### src/rtl/alu_result_stage_if.sv
// Handshake and payload bundle between the ALU and the EX/MEM result stage.
// The slave modport is the stage itself. The master modport is the side that
// drives the ALU inputs and consumes the stage outputs.
interface alu_result_stage_if #(
  parameter int BUS   = 8,
  parameter int RADDR = 5
);
  // upstream side (ALU -> stage)
  logic             in_valid;
  logic             in_ready;
  logic [BUS-1:0]   sout;
  logic             zero;
  logic             cout;
  logic             overflow;
  logic             negative;
  logic [BUS-1:0]   store_data;
  logic [RADDR-1:0] dest_reg;
  logic             reg_write;
  logic             mem_read;
  logic             mem_write;
  logic [2:0]       branch_cond;
  logic             flags_we;
  logic             trap_en;
  logic             flush;

  // downstream side (stage -> memory access)
  logic             out_valid;
  logic             out_ready;
  logic [BUS-1:0]   out_result;
  logic [BUS-1:0]   out_store_data;
  logic [RADDR-1:0] out_dest_reg;
  logic             out_reg_write;
  logic             out_mem_read;
  logic             out_mem_write;
  logic             branch_taken;
  logic             trap;
  logic [3:0]       flags;

  modport slave (
    input  in_valid, sout, zero, cout, overflow, negative, store_data,
           dest_reg, reg_write, mem_read, mem_write, branch_cond, flags_we,
           trap_en, flush, out_ready,
    output in_ready, out_valid, out_result, out_store_data, out_dest_reg,
           out_reg_write, out_mem_read, out_mem_write, branch_taken, trap,
           flags
  );

  modport master (
    output in_valid, sout, zero, cout, overflow, negative, store_data,
           dest_reg, reg_write, mem_read, mem_write, branch_cond, flags_we,
           trap_en, flush, out_ready,
    input  in_ready, out_valid, out_result, out_store_data, out_dest_reg,
           out_reg_write, out_mem_read, out_mem_write, branch_taken, trap,
           flags
  );
endinterface

### src/rtl/alu_result_stage.sv
// EX/MEM result stage: captures ALU result, flags and control bits through a
// 2-entry skid buffer (main M drives the outputs, skid S absorbs one entry
// during a stall) so that in_ready comes straight from a flop. Evaluates the
// branch condition at accept time, raises a one-cycle trap on signed overflow
// and keeps sticky NZCV flags.
module alu_result_stage #(
  parameter int BUS   = 8,
  parameter int RADDR = 5
) (
  input  logic                clk,
  input  logic                rst,
  alu_result_stage_if.slave   bus_if
);

  typedef struct packed {
    logic [BUS-1:0]   result;
    logic [BUS-1:0]   store_data;
    logic [RADDR-1:0] dest_reg;
    logic             reg_write;
    logic             mem_read;
    logic             mem_write;
    logic             branch_taken;
  } entry_t;

  entry_t     r_m;
  entry_t     r_s;
  logic       r_m_valid;
  logic       r_s_valid;
  logic       r_in_ready;
  logic       r_trap;
  logic [3:0] r_flags;

  logic       w_acc;
  logic       w_trap_hit;
  logic       w_branch;
  logic       w_m_free;
  entry_t     w_new;
  entry_t     w_m_nxt;
  entry_t     w_s_nxt;
  logic       w_m_valid_nxt;
  logic       w_s_valid_nxt;

  assign w_acc      = bus_if.in_valid & r_in_ready & ~bus_if.flush;
  assign w_trap_hit = w_acc & bus_if.trap_en & bus_if.overflow;
  assign w_m_free   = ~r_m_valid | bus_if.out_ready;

  // Branch decision from the incoming entry's own flags
  always_comb begin
    w_branch = 1'b0;
    case (bus_if.branch_cond)
      3'b000: w_branch = 1'b0;
      3'b001: w_branch = bus_if.zero;
      3'b010: w_branch = ~bus_if.zero;
      3'b011: w_branch = bus_if.negative ^ bus_if.overflow;
      3'b100: w_branch = ~(bus_if.negative ^ bus_if.overflow);
      3'b101: w_branch = ~bus_if.cout;
      3'b110: w_branch = bus_if.cout;
      3'b111: w_branch = 1'b1;
      default: w_branch = 1'b0;
    endcase
  end

  // Build the entry to store; a trapping entry loses its architectural writes
  always_comb begin
    w_new              = '0;
    w_new.result       = bus_if.sout;
    w_new.store_data   = bus_if.store_data;
    w_new.dest_reg     = bus_if.dest_reg;
    w_new.reg_write    = bus_if.reg_write & ~w_trap_hit;
    w_new.mem_read     = bus_if.mem_read;
    w_new.mem_write    = bus_if.mem_write & ~w_trap_hit;
    w_new.branch_taken = w_branch;
  end

  // Skid-buffer next state; M is zeroed whenever it goes empty so the
  // output control bits and branch_taken are 0 while out_valid is 0
  always_comb begin
    w_m_nxt       = r_m;
    w_s_nxt       = r_s;
    w_m_valid_nxt = r_m_valid;
    w_s_valid_nxt = r_s_valid;
    if (bus_if.flush) begin
      w_m_nxt       = '0;
      w_m_valid_nxt = 1'b0;
      w_s_valid_nxt = 1'b0;
    end else if (w_m_free) begin
      if (r_s_valid) begin
        w_m_nxt       = r_s;
        w_m_valid_nxt = 1'b1;
        if (w_acc) begin
          w_s_nxt       = w_new;
          w_s_valid_nxt = 1'b1;
        end else begin
          w_s_valid_nxt = 1'b0;
        end
      end else if (w_acc) begin
        w_m_nxt       = w_new;
        w_m_valid_nxt = 1'b1;
      end else begin
        w_m_nxt       = '0;
        w_m_valid_nxt = 1'b0;
      end
    end else if (w_acc) begin
      w_s_nxt       = w_new;
      w_s_valid_nxt = 1'b1;
    end
  end

  // Storage, ready, trap pulse and sticky flags
  always_ff @(posedge clk or posedge rst) begin
    if (rst) begin
      r_m        <= '0;
      r_s        <= '0;
      r_m_valid  <= 1'b0;
      r_s_valid  <= 1'b0;
      r_in_ready <= 1'b1;
      r_trap     <= 1'b0;
      r_flags    <= 4'b0000;
    end else begin
      r_m        <= w_m_nxt;
      r_s        <= w_s_nxt;
      r_m_valid  <= w_m_valid_nxt;
      r_s_valid  <= w_s_valid_nxt;
      r_in_ready <= ~w_s_valid_nxt;
      r_trap     <= w_trap_hit;
      if (w_acc & bus_if.flags_we)
        r_flags <= {bus_if.negative, bus_if.zero, bus_if.cout, bus_if.overflow};
    end
  end

  assign bus_if.in_ready       = r_in_ready;
  assign bus_if.out_valid      = r_m_valid;
  assign bus_if.out_result     = r_m.result;
  assign bus_if.out_store_data = r_m.store_data;
  assign bus_if.out_dest_reg   = r_m.dest_reg;
  assign bus_if.out_reg_write  = r_m.reg_write;
  assign bus_if.out_mem_read   = r_m.mem_read;
  assign bus_if.out_mem_write  = r_m.mem_write;
  assign bus_if.branch_taken   = r_m.branch_taken;
  assign bus_if.trap           = r_trap;
  assign bus_if.flags          = r_flags;

endmodule
### src/flat_wrapper.sv
// flat-port wrapper written by rule: the top's interface ports become plain ports
module alu_result_stage_flat 
#(
  parameter int BUS   = 8,
  parameter int RADDR = 5
)
  (clk, rst, bus_if_in_valid, bus_if_sout, bus_if_zero, bus_if_cout, bus_if_overflow, bus_if_negative, bus_if_store_data, bus_if_dest_reg, bus_if_reg_write, bus_if_mem_read, bus_if_mem_write, bus_if_branch_cond, bus_if_flags_we, bus_if_trap_en, bus_if_flush, bus_if_out_ready, bus_if_in_ready, bus_if_out_valid, bus_if_out_result, bus_if_out_store_data, bus_if_out_dest_reg, bus_if_out_reg_write, bus_if_out_mem_read, bus_if_out_mem_write, bus_if_branch_taken, bus_if_trap, bus_if_flags);
  alu_result_stage_if #(.BUS(BUS), .RADDR(RADDR)) bus_if_i ();
  input  logic clk;
  input  logic rst;
  input wire logic [$bits(bus_if_i.in_valid)-1:0] bus_if_in_valid;
  input wire logic [$bits(bus_if_i.sout)-1:0] bus_if_sout;
  input wire logic [$bits(bus_if_i.zero)-1:0] bus_if_zero;
  input wire logic [$bits(bus_if_i.cout)-1:0] bus_if_cout;
  input wire logic [$bits(bus_if_i.overflow)-1:0] bus_if_overflow;
  input wire logic [$bits(bus_if_i.negative)-1:0] bus_if_negative;
  input wire logic [$bits(bus_if_i.store_data)-1:0] bus_if_store_data;
  input wire logic [$bits(bus_if_i.dest_reg)-1:0] bus_if_dest_reg;
  input wire logic [$bits(bus_if_i.reg_write)-1:0] bus_if_reg_write;
  input wire logic [$bits(bus_if_i.mem_read)-1:0] bus_if_mem_read;
  input wire logic [$bits(bus_if_i.mem_write)-1:0] bus_if_mem_write;
  input wire logic [$bits(bus_if_i.branch_cond)-1:0] bus_if_branch_cond;
  input wire logic [$bits(bus_if_i.flags_we)-1:0] bus_if_flags_we;
  input wire logic [$bits(bus_if_i.trap_en)-1:0] bus_if_trap_en;
  input wire logic [$bits(bus_if_i.flush)-1:0] bus_if_flush;
  input wire logic [$bits(bus_if_i.out_ready)-1:0] bus_if_out_ready;
  output wire logic [$bits(bus_if_i.in_ready)-1:0] bus_if_in_ready;
  output wire logic [$bits(bus_if_i.out_valid)-1:0] bus_if_out_valid;
  output wire logic [$bits(bus_if_i.out_result)-1:0] bus_if_out_result;
  output wire logic [$bits(bus_if_i.out_store_data)-1:0] bus_if_out_store_data;
  output wire logic [$bits(bus_if_i.out_dest_reg)-1:0] bus_if_out_dest_reg;
  output wire logic [$bits(bus_if_i.out_reg_write)-1:0] bus_if_out_reg_write;
  output wire logic [$bits(bus_if_i.out_mem_read)-1:0] bus_if_out_mem_read;
  output wire logic [$bits(bus_if_i.out_mem_write)-1:0] bus_if_out_mem_write;
  output wire logic [$bits(bus_if_i.branch_taken)-1:0] bus_if_branch_taken;
  output wire logic [$bits(bus_if_i.trap)-1:0] bus_if_trap;
  output wire logic [$bits(bus_if_i.flags)-1:0] bus_if_flags;
  assign bus_if_i.in_valid = bus_if_in_valid;
  assign bus_if_i.sout = bus_if_sout;
  assign bus_if_i.zero = bus_if_zero;
  assign bus_if_i.cout = bus_if_cout;
  assign bus_if_i.overflow = bus_if_overflow;
  assign bus_if_i.negative = bus_if_negative;
  assign bus_if_i.store_data = bus_if_store_data;
  assign bus_if_i.dest_reg = bus_if_dest_reg;
  assign bus_if_i.reg_write = bus_if_reg_write;
  assign bus_if_i.mem_read = bus_if_mem_read;
  assign bus_if_i.mem_write = bus_if_mem_write;
  assign bus_if_i.branch_cond = bus_if_branch_cond;
  assign bus_if_i.flags_we = bus_if_flags_we;
  assign bus_if_i.trap_en = bus_if_trap_en;
  assign bus_if_i.flush = bus_if_flush;
  assign bus_if_i.out_ready = bus_if_out_ready;
  assign bus_if_in_ready = bus_if_i.in_ready;
  assign bus_if_out_valid = bus_if_i.out_valid;
  assign bus_if_out_result = bus_if_i.out_result;
  assign bus_if_out_store_data = bus_if_i.out_store_data;
  assign bus_if_out_dest_reg = bus_if_i.out_dest_reg;
  assign bus_if_out_reg_write = bus_if_i.out_reg_write;
  assign bus_if_out_mem_read = bus_if_i.out_mem_read;
  assign bus_if_out_mem_write = bus_if_i.out_mem_write;
  assign bus_if_branch_taken = bus_if_i.branch_taken;
  assign bus_if_trap = bus_if_i.trap;
  assign bus_if_flags = bus_if_i.flags;
  alu_result_stage #(.BUS(BUS), .RADDR(RADDR)) u_core (.clk(clk), .rst(rst), .bus_if(bus_if_i));
endmodule
### config.mk
export PLATFORM = ihp-sg13g2
export DESIGN_NAME = alu_result_stage_flat
export DESIGN_NICKNAME = d
export VERILOG_FILES = /design/src/rtl/alu_result_stage_if.sv /design/src/rtl/alu_result_stage.sv /design/src/flat_wrapper.sv
export SDC_FILE = /design/constraint.sdc
export NUM_CORES = 1
export LEC_CHECK = 0
export BUFFER_PORTS_ARGS = -buffer_cell sg13g2_buf_2
export CORE_AREA = 18 18 133 107
export DETAILED_ROUTE_END_ITERATION = 7
export DIE_AREA = 0 0 151 125
export GPL_TIMING_DRIVEN = 1
export HOLD_SLACK_MARGIN = 0.08
export PLACE_DENSITY = 0.81
export SYNTH_ARGS = -nofsm -noshare
export SYNTH_HDL_FRONTEND = slang
export SYNTH_SLANG_ARGS = --single-unit
### constraint.sdc
create_clock -name clk -period 1.3 [get_ports clk]
set_input_delay 0.13 -clock clk [delete_from_list [all_inputs] [get_ports clk]]
set_output_delay 0.13 -clock clk [all_outputs]
set_load 0.02 [all_outputs]
After elaboration in Yosys (flattened, before gate mapping)
Index checks and enable logic that the tools add are counted.
Widths: inputs -> output; s select.
{"block": "op_classes", "n_eq_ne": 8, "mux": 16, "bitwise": 16, "n_reduce_logical": 3}
{"op": "$mux 25", "count": 7}
{"op": "$eq 3x3->1 const B", "count": 4}
{"op": "$mux 1", "count": 8}
{"op": "$pmux 1 s8", "count": 1}
{"op": "$and 1x1->1", "count": 7}
{"op": "$not 1->1", "count": 7}
{"op": "$eq 3x2->1 const B", "count": 2}
{"op": "$eq 3x1->1 const B", "count": 1}
{"op": "$logic_not 3->1", "count": 1}
{"op": "$ne 2x1->1 const B", "count": 1}
{"op": "$reduce_and 2->1", "count": 1}
{"op": "$reduce_bool 2->1", "count": 1}
{"op": "$or 1x1->1", "count": 1}
{"op": "$xor 1x1->1", "count": 1}
{"block": "totals", "ff_bits": 58, "in_bits": 38, "out_inout_bits": 32, "wordCells": 62}

Longest topological paths before layout
Gate-level depths: netlist of the first run.
{"block": "depth", "depth_word": 10, "mapped_depth": 5}

Least setup slack after synthesis of the first run
OpenSTA, ideal clock, no wires.
{"block": "synth_timing", "path_type": "register to register", "start": "register u_core.r_s_valid", "end": "register u_core.r_m, in the netlist u_core.bus_if.out_dest_reg[0]", "t_arrival_ns": 0.756, "required_ns": 1.172, "setup_slack_ns": 0.416, "stages_incl_launch_ff": 6, "synth_period_minus_slack_ns": 0.884, "path_cell_list": "dfrbpq_1 > nor2b_1 > buf_1 > buf_1 > a22oi_1 > o21ai_1"}
{"block": "synth_between", "elab_chain_len": 3}
{"item": "start: declaration", "line_no": "alu_result_stage.sv:28", "rtl": "logic r_s_valid;"}
{"item": "start signal: assignment", "line_no": "alu_result_stage.sv:123", "rtl": "r_s_valid <= w_s_valid_nxt;"}
{"item": "$mux 25", "line_no": "alu_result_stage.sv:87", "rtl": "if (r_s_valid) begin"}
{"item": "$mux 25", "line_no": "alu_result_stage.sv:86", "rtl": "end else if (w_m_free) begin"}
{"item": "$mux 25", "line_no": "alu_result_stage.sv:82", "rtl": "if (bus_if.flush) begin"}
{"item": "end signal: assignment", "line_no": "alu_result_stage.sv:120", "rtl": "r_m <= w_m_nxt;"}
{"item": "end: declaration", "line_no": "alu_result_stage.sv:25", "rtl": "entry_t r_m;"}
No other way between the ends. The select of a mux whose other input is x is not followed.
A chain may end at the register's enable or synchronous reset.

Worst setup path in the final report of the first run
{"block": "layout_timing", "start": "input port bus_if_flush", "end": "register u_core.r_m, in the netlist u_core.bus_if.out_store_data[7]"}
{"block": "layout_between", "elab_chain_len": 6, "elab_cells_between_ends": 7, "classes_between": "mux: 4; bitwise: 2; reduce/logical: 1"}
{"item": "start: declaration", "line_no": "flat_wrapper.sv:25", "rtl": "input wire logic [$bits(bus_if_i.flush)-1:0] bus_if_flush;"}
{"item": "$not 1->1 (no line)"}
{"item": "$and 1x1->1", "line_no": "alu_result_stage.sv:43", "rtl": "assign w_acc = bus_if.in_valid & r_in_ready & ~bus_if.flush;"}
{"item": "$mux 25", "line_no": "alu_result_stage.sv:96", "rtl": "end else if (w_acc) begin"}
{"item": "$mux 25", "line_no": "alu_result_stage.sv:87"}
{"item": "$mux 25", "line_no": "alu_result_stage.sv:86"}
{"item": "$mux 25", "line_no": "alu_result_stage.sv:82"}
Several ways; a longest one is shown, not always the timed one. The select of a mux whose other input is x is not followed.

==> reports/results.txt, run 1 <==
Max VDD drop -> 12.3 mV
Vias in the first global route -> 2231
Fin crit period -> 1160 ps
Max Cap Violations -> 0
CP required -> 1490 ps
Drc violations -> 0
Cell count of the worst hold path -> 3
Mapped Nets -> 245
Final setup fails -> 0
Io pins -> 70
Detailed Place HPWL -> 6.83 mm
GR Overflow Total -> 0
Critical path peak fanout -> 8
Global-route wire length before repair -> 14.6 mm
Gpl congestion -> 0.514
Fill cells -> 504
Period utilization -> 0.894
Total Die Area -> 0.0189 sq mm
Clock Path Buffers -> 2
Synth cell types -> 25
Routed Antenna Nets -> 0
N_taps -> 0
DR vias/cell -> 5.78
DRT Pass-1 Iters -> 4
Failing checks -> max-fanout violations
GRT Total Usage -> 0.0696
Max-fanout violation count -> 1
Setup_tns -> 0 ps
Cell area after synthesis -> 0.00451 sq mm
Post-synthesis sequential area ratio -> 0.630
Clk_skew -> 3.26 ps
Max reg flops -> 25
Crit. End Element -> flop
Total vias in the final route -> 2040
Register area -> 0.00284 sq mm
Initial drt markers -> 80
Drt wl/cell -> 26.2 microns
Post-synth top area share -> 0.630
DP Worst Slack -> 227 ps
Cell count after synthesis -> 207
Row count -> 23
FMAX -> 0.861 GHz
Area Growth Syn to Fin -> 38.4%
Setup WS post-layout -> 138 ps
Worst Min Path Start -> bus_if_flags_we
Port bufs -> 69
Setup crit start -> bus_if_flush
Total CTS buffers -> 17
Class of the worst hold path -> in -> reg
Slew margin rel. -> 0.889
Max-slew violations -> 0
Layout cell share with drive strength beyond 1 -> 0.278
R2R cell count -> 6
Worst Tran Pin Value -> 278 ps
Power Dens Cells -> 787 mW/mm^2
Number of synthesized register bits -> 58
Leak pwr -> 282 nW
Clk root buf -> buf_4
RSZ-0062 raised after global routing -> no
Worst EP arrival -> 1350 ps
Critical path class -> in -> reg
Multi-input gate area -> 0.00150 sq mm
Area leader, netlist -> dfrbpq_1
Outcome -> finished with violations
Worst R2R Start -> u_core.bus_if.out_valid
Routed WL -> 9.24 mm
CTS H-Tree Depth -> 4
Synth top area cells -> dfrbpq_1, mux2_1, a22oi_1
Warnings, synthesis -> 1
Final hold violations -> 0
Die Y -> 125 microns
TritonCTS Sinks -> 58
Fin nets -> 387
Largest Register -> u_core.r_s
Starting Density -> 0.452
Worst skew pair latency -> 320 ps
Syn_area_per_cell -> 21.8 sq um
Post-CTS Resized -> 0
Startpoint types -> input pin
Antenna cells -> 0
Core footprint -> 0.00997 sq mm
CTS tree -> done
Largest net degree at the start of global routing -> 17
Clock slew at reported path FFs -> 30 ps
Initial antenna violation count -> 0
Die width -> 151 microns
-- kinds of logic (layout without fill, tap and decap cells) --
family                    after synthesis  count (layout)  synth area share
DFF                                    58              58             0.630
AOI/OAI and AO/OA                      56              56             0.128
and+or+nand+nor                        45              45            0.0853
muxes                                  29              29             0.117
buffers and inverters                  18             164            0.0374
xor gates and xnor gates                1               1           0.00322
-- cell usage after synthesis --
cell type,instances
nand2b_2,1
nand2b_1,3
mux2_1,29
dfrbpq_1,58
nor2_1,2
nand2_1,26
nand2_2,1
nor3_1,1
nand3b_1,2
a21o_1,4
buf_2,1
buf_4,2
nor2_2,1
buf_8,2
or3_1,1
buf_1,7
nor2b_1,4
a221oi_1,2
xnor2_1,1
a21oi_1,3
inv_1,6
and2_1,2
nor3_2,1
a22oi_1,24
o21ai_1,23
-- cell type report --
cell class	count	area share
clock buffer	17	0.0628
clock inverter	6	0.00523
inverter	6	0.00552
multi-input combinational	131	0.241
sequential	58	0.455
timing repair buffer	135	0.231
-- critical path, cell delays in order --
cell and delay (ps):
dlygate4sd3_1 370, buf_2 100, nand2b_2 140, nor3_2 90, buf_2 140, buf_1 170
a22oi_1 110, o21ai_1 110
-- worst paths after layout --
| path | end | slack [ps] |
|---|---|---|
| min | u_core.bus_if.flags[3] | 150 |
| min reg2reg | u_core.bus_if.out_store_data[5] | 280 |
| max | u_core.bus_if.out_store_data[7] | 140 |
| max in group asynchronous | u_core.bus_if.out_store_data[2] | 430 |
| min in group asynchronous | u_core.bus_if.trap | 480 |
| max reg2reg | u_core.bus_if.out_store_data[1] | 300 |
-- power breakdown --
part | internal, mW | switching [mW]
combinational | 0.299 | 0.218
sequential | 2.84 | 0.109
clock | 0.938 | 0.511
total | 4.07 | 0.838
-- layout by cell type, fill, tap and decap left out --
cell           synthesis  final
nand3b_1               2      2
xnor2_1                1      1
inv_1                  6     11
nor2_1                 2      2
dfrbpq_1              58     58
a221oi_1               2      2
a22oi_1               24     24
nand2_1               26     26
nor3_1                 1      1
a21o_1                 4      4
mux2_1                29     29
buf_2                  1     73
or3_1                  1      1
buf_1                  7     26
nand2_2                1      1
nor2b_1                4      4
buf_4                  2      3
nand2b_1               3      3
o21ai_1               23     23
nor2_2                 1      1
a21oi_1                3      3
nor3_2                 1      1
nand2b_2               1      1
dlygate4sd3_1          0     33
inv_2                  0      1
and2_1                 2      2
buf_8                  2     17
-- per-stage QoR --
| step | util | cells | power (mW) | instance area, sq um | hold slack, ps |
|---|---|---|---|---|---|
| after global routing | 0.626 | 353 | 5.09 | 6250 | 141 |
| after global placement | 0.530 | 297 | 3.40 | 5280 | 272 |
| after detailed placement | 0.530 | 297 | 3.42 | 5280 | 277 |
| final | 0.626 | 353 | 4.91 | 6250 | 150 |
| after CTS | 0.625 | 352 | 4.93 | 6230 | 90.7 |
| after floorplan | - | 207 | 3.22 | 4510 | 245 |
-- layer usage --
metal	track usage	vias up	routed length, microns
Metal1	-	1072	-
Metal2	0.165	950	4950
Metal3	0.118	18	4210
Metal4	0	0	82
Metal5	0	-	0
-- timing repair --
item,CTS,global route
setup buffers,0,0
endpoints found under the hold margin,54,2
endpoints found under the setup margin,0,0
hold buffers,32,1
(Power assumes the default switching activity.)
==> run 2: changes to the inputs <==
--- a/config.mk
+++ b/config.mk
@@ -6,12 +6,12 @@
 export NUM_CORES = 1
 export LEC_CHECK = 0
 export BUFFER_PORTS_ARGS = -buffer_cell sg13g2_buf_2
-export CORE_AREA = 18 18 133 107
+export CORE_AREA = 18 18 135 109
 export DETAILED_ROUTE_END_ITERATION = 7
-export DIE_AREA = 0 0 151 125
+export DIE_AREA = 0 0 153 127
 export GPL_TIMING_DRIVEN = 1
 export HOLD_SLACK_MARGIN = 0.08
-export PLACE_DENSITY = 0.81
+export PLACE_DENSITY = 0.79
 export SYNTH_ARGS = -nofsm -noshare
 export SYNTH_HDL_FRONTEND = slang
 export SYNTH_SLANG_ARGS = --single-unit
==> reports/results.txt, run 2 (same netlist as run 1, synthesis figures left out) <==
RSZ-0062 raised after global routing -> no
Metal4 Use GR -> 0
Clk root buf -> buf_4
CP required -> 1500 ps
Layout cell share with drive strength beyond 1 -> 0.270
Multi-input gate area -> 0.00150 sq mm
Hold WS -> 148 ps
Combinational share of power -> 0.105
GRT Metal2 Usage -> 0.173
Most common cell after layout, fill and taps aside -> buf_2
Area Growth Syn to Fin -> 37.9%
Routed Antenna Nets -> 0
RR Endpoint -> u_core.bus_if.out_store_data[2]
Post-CTS Resized -> 0
CTS tree -> done
Slew margin rel. -> 0.861
Row count -> 23
Worst R2R Start -> u_core.r_s_valid
Detailed Place HPWL -> 6.79 mm
Die Y -> 127 microns
Critical path class -> in -> reg
GRT Total Usage -> 0.0684
Most frequent cells in the layout -> buf_2, dfrbpq_1, dlygate4sd3_1, mux2_1, buf_1
DRT Pass-1 Iters -> 4
Pint -> 4.07 mW
Fill cells -> 495
Max reg flops -> 25
TritonCTS Sinks -> 58
Final setup fails -> 0
Total Die Area -> 0.0194 sq mm
Final hold violations -> 0
Critical path peak fanout -> 5
Die width -> 153 microns
Max-slew violations -> 0
Starting Density -> 0.445
Switching share of total power -> 0.169
Largest net degree at the start of global routing -> 17
Vias in the first global route -> 2215
N_taps -> 0
Antenna cells -> 0
Global-route wire length before repair -> 14.5 mm
Io pins -> 70
Initial antenna violation count -> 0
Total CTS buffers -> 17
Startpoint types -> input pin
Setup_tns -> 0 ps
Gpl congestion -> 0.494
GR Overflow Total -> 0
Max Cap Violations -> 0
Grt Metal3 use -> 0.109
Initial drt markers -> 141
Largest Register -> u_core.r_s
Total vias in the final route -> 2039
Crit. End Element -> flop
Class of the worst hold path -> in -> async
Fin crit period -> 1210 ps
Drt wl/cell -> 26.2 microns
GR peak layer -> Metal2
Max-fanout violation count -> 1
CTS Hold Buffers Added -> 33
FMAX -> 0.829 GHz
Sequential Power Share -> 0.599
CTS H-Tree Depth -> 4
Leak pwr -> 297 nW
DR vias/cell -> 5.79
R2R cell count -> 4
Outcome -> finished with violations
Reg2Reg Setup Slack -> 120 ps
Core footprint -> 0.0101 sq mm
Period utilization -> 0.927
Post-CTS Setup Inserts -> 0
Worst skew pair latency -> 330 ps
Max VDD drop -> 11.9 mV
Drc violations -> 0
Clock Power Share -> 0.296
Worst EP arrival -> 1400 ps
Fin nets -> 386
Failing checks -> max-fanout violations
Power Dens Cells -> 788 mW/mm^2
Register area -> 0.00284 sq mm
Clock Path Buffers -> 2
Port bufs -> 69
Clk_skew -> 6.70 ps
Worst Tran Pin Value -> 348 ps
Routed WL -> 9.24 mm
Sw Pwr -> 830 uW
Clock slew at reported path FFs -> 30 ps
Tot Pwr -> 4.90 mW
-- run 2: metal layers --
layer | up-vias | share of wire | routed length (microns)
Metal5 | - | 0 | 0
Metal4 | 0 | 0.016 | 151
Metal3 | 34 | 0.45 | 4130
Metal2 | 929 | 0.54 | 4960
Metal1 | 1076 | - | -
-- run 2: area by class of cell --
cell class,count,share of cell area
repair buffers,134,0.228
clock inverters,6,0.00525
multi-input cells,131,0.241
inverters,6,0.00554
clock buffers,17,0.0630
flip-flops and latches,58,0.457
-- run 2: worst max-delay path: stages --
cell and delay (ps):
dlygate4sd3_1 350, buf_2 80, nand2_1 50, dlygate4sd3_1 380, nor3_1 230, nand3b_1 140, a22oi_1 50
-- run 2: worst max-delay path by stage --
stage / cells after the start / start / endpoint / slack (ps)
after floorplan: 5 / u_core.r_s_valid / u_core.bus_if.out_dest_reg[0] / 420
after global placement: 4 / u_core.r_s_valid / u_core.bus_if.out_store_data[0] / 210
after detailed placement: 4 / u_core.r_s_valid / u_core.bus_if.out_result[0] / 150
after CTS: 7 / bus_if_overflow / u_core.bus_if.out_reg_write / 90
after global routing: 7 / bus_if_trap_en / u_core.r_s[3] / 3
final: 7 / bus_if_trap_en / u_core.bus_if.out_reg_write / 90
-- run 2: power by group through the flow --
stage	clock, mW	combinational [mW]	sequential, mW
3_5_place_dp	0	0.451	2.96
5_1_grt	1.57	0.563	2.97
2_1_floorplan	0	0.249	2.98
6_report	1.45	0.514	2.94
3_3_place_gp	0	0.437	2.96
4_1_cts	1.48	0.518	2.94
-- run 2: metrics by stage --
| step | cell area (sq um) | setup WS [ps] | std cells | utilization |
|---|---|---|---|---|
| after CTS | 6220 | 90.3 | 352 | 0.614 |
| after floorplan | 4510 | 416 | 207 | - |
| final | 6220 | 94.4 | 352 | 0.614 |
| after global placement | 5260 | 214 | 296 | 0.519 |
| after global routing | 6220 | 3.17 | 352 | 0.614 |
| after detailed placement | 5260 | 151 | 296 | 0.519 |
==> run 3: changes to the inputs <==
--- a/config.mk
+++ b/config.mk
@@ -6,12 +6,13 @@
 export NUM_CORES = 1
 export LEC_CHECK = 0
 export BUFFER_PORTS_ARGS = -buffer_cell sg13g2_buf_2
+export CAP_MARGIN = 10
 export CORE_AREA = 18 18 135 109
 export DETAILED_ROUTE_END_ITERATION = 7
 export DIE_AREA = 0 0 153 127
 export GPL_TIMING_DRIVEN = 1
 export HOLD_SLACK_MARGIN = 0.08
-export PLACE_DENSITY = 0.79
+export PLACE_DENSITY = 0.73
 export SYNTH_ARGS = -nofsm -noshare
 export SYNTH_HDL_FRONTEND = slang
 export SYNTH_SLANG_ARGS = --single-unit
==> reports/results.txt, run 3 (same netlist as run 1, synthesis figures left out) <==
Drc violations -> 0
Outcome -> finished with violations
Setup_tns -> 0 ps
Crit-path cells -> dlygate4sd3_1 > buf_2 > nand2b_2 > nor2_2 > nand2_2 > buf_1 > mux2_1
Detailed Place HPWL -> 6.68 mm
Max-fanout violation count -> 1
Post-layout util -> 0.619
Inst Count DP -> 293
Fin area -> 0.00627 sq mm
Max Cap Violations -> 0
N_taps -> 0
Gpl congestion -> 0.509
Fin cells -> 350
CP max-delay cell -> dlygate4sd3_1
Total Die Area -> 0.0194 sq mm
Clock Power Share -> 0.297
Startpoint types -> input pin
Worst skew pair latency -> 320 ps
Total vias in the final route -> 1985
Final hold violations -> 0
CTS tree -> done
Area Growth Syn to Fin -> 39.0%
DRT Pass-1 Iters -> 4
Post-CTS Setup Inserts -> 0
Initial drt markers -> 92
CP required -> 1500 ps
Global-route wire length before repair -> 14.7 mm
Failing checks -> max-fanout violations
Clock slew at reported path FFs -> 30 ps
Setup WS post-layout -> 141 ps
GR Overflow Total -> 0
CTS H-Tree Depth -> 4
Total CTS buffers -> 17
Vias in the first global route -> 2207
Power Dens Cells -> 785 mW/mm^2
Switching share of total power -> 0.172
Cell count of the worst hold path -> 3
Fin crit period -> 1160 ps
DR vias/cell -> 5.67
Worst Tran Pin Value -> 379 ps
Row count -> 23
Combinational share of power -> 0.105
Core footprint -> 0.0101 sq mm
Largest Register -> u_core.r_s
Worst EP arrival -> 1360 ps
Fin nets -> 384
Critical path peak fanout -> 8
Clk root buf -> buf_4
Io pins -> 70
Max-slew violations -> 0
DP Worst Slack -> 217 ps
Die width -> 153 microns
RSZ-0062 raised after global routing -> no
Slew margin rel. -> 0.849
Metal4 wire len -> 86 microns
Class of the worst hold path -> in -> reg
Metal3 wire len -> 4.17 mm
Sw Pwr -> 848 uW
Pint -> 4.08 mW
R2R cell count -> 4
Die Y -> 127 microns
FMAX -> 0.863 GHz
Critical path class -> in -> reg
Final setup fails -> 0
Initial antenna violation count -> 0
Leak pwr -> 291 nW
Metal2 wire length -> 4.99 mm
Fill cells -> 516
Antenna cells -> 0
Largest net degree at the start of global routing -> 17
Max VDD drop -> 6.73 mV
Port bufs -> 69
Routed Antenna Nets -> 0
Routed WL -> 9.24 mm
Crit. End Element -> flop
Starting Density -> 0.445
Drt wl/cell -> 26.4 microns
Layout cell share with drive strength beyond 1 -> 0.283
Uppermost layer routed -> Metal4
Most frequent cells in the layout -> buf_2, dfrbpq_1, dlygate4sd3_1, mux2_1, nand2_1
Area after DPL -> 0.00529 sq mm
Sequential Power Share -> 0.598
Max reg flops -> 25
CP peak stage delay -> 380 ps
TritonCTS Sinks -> 58
Clock Path Buffers -> 2
Period utilization -> 0.891
Most common cell after layout, fill and taps aside -> buf_2
Clk_skew -> 3.69 ps
GRT Total Usage -> 0.0687
-- run 3: timing repair --
action,4_1_cts,5_1_grt
hold buffers,34,0
endpoints found under the hold margin,57,0
endpoints found under the setup margin,0,4
gates resized for setup,0,1
-- run 3: metrics by stage --
| step | hold slack, ps | power (mW) |
|---|---|---|
| floorplan | 245 | 3.22 |
| global placement | 271 | 3.40 |
| detailed placement | 275 | 3.41 |
| CTS | 150 | 4.95 |
| global route | 158 | 5.11 |
| finish | 160 | 4.92 |
-- run 3: path summary, 6_finish.rpt --
kind                       slack [ps]                             from                              end
min in group asynchronous         440                              rst                    u_core.r_s[5]
max reg2reg                       190                 u_core.r_s_valid  u_core.bus_if.out_store_data[1]
max                               140                     bus_if_flush                    u_core.r_s[7]
max in group asynchronous         420                              rst      u_core.bus_if.out_mem_write
min                               160                  bus_if_flags_we           u_core.bus_if.flags[1]
min reg2reg                       280  u_core.bus_if.out_store_data[2]  u_core.bus_if.out_store_data[2]
-- run 3: layout make-up --
cell class | instances | area, sq um | area share
Multi-Input combinational cell | 131 | 1510 | 0.241
Clock buffer | 17 | 392 | 0.0625
Clock inverter | 6 | 32.7 | 0.00521
Inverter | 6 | 34.5 | 0.00549
Sequential cell | 58 | 2840 | 0.453
Timing Repair Buffer | 132 | 1460 | 0.233
-- run 3: layer usage --
metal,up-vias,track usage
Metal2,904,0.166
Metal5,-,0
Metal3,18,0.115
Metal4,0,0.000487
Metal1,1063,-
-- run 3: power by group through the flow --
stage,registers (mW),logic [mW],clock network [mW]
detailed placement,2.97,0.448,0
finish,2.95,0.515,1.46
CTS,2.94,0.518,1.48
global placement,2.96,0.438,0
floorplan,2.98,0.249,0
global route,2.97,0.566,1.57
-- run 3: critical path: cells and delay by family --
kind	cells	cell delay, ps
buffers and inverters	3	690
multiplexers	1	190
AND/OR/NAND/NOR	3	370
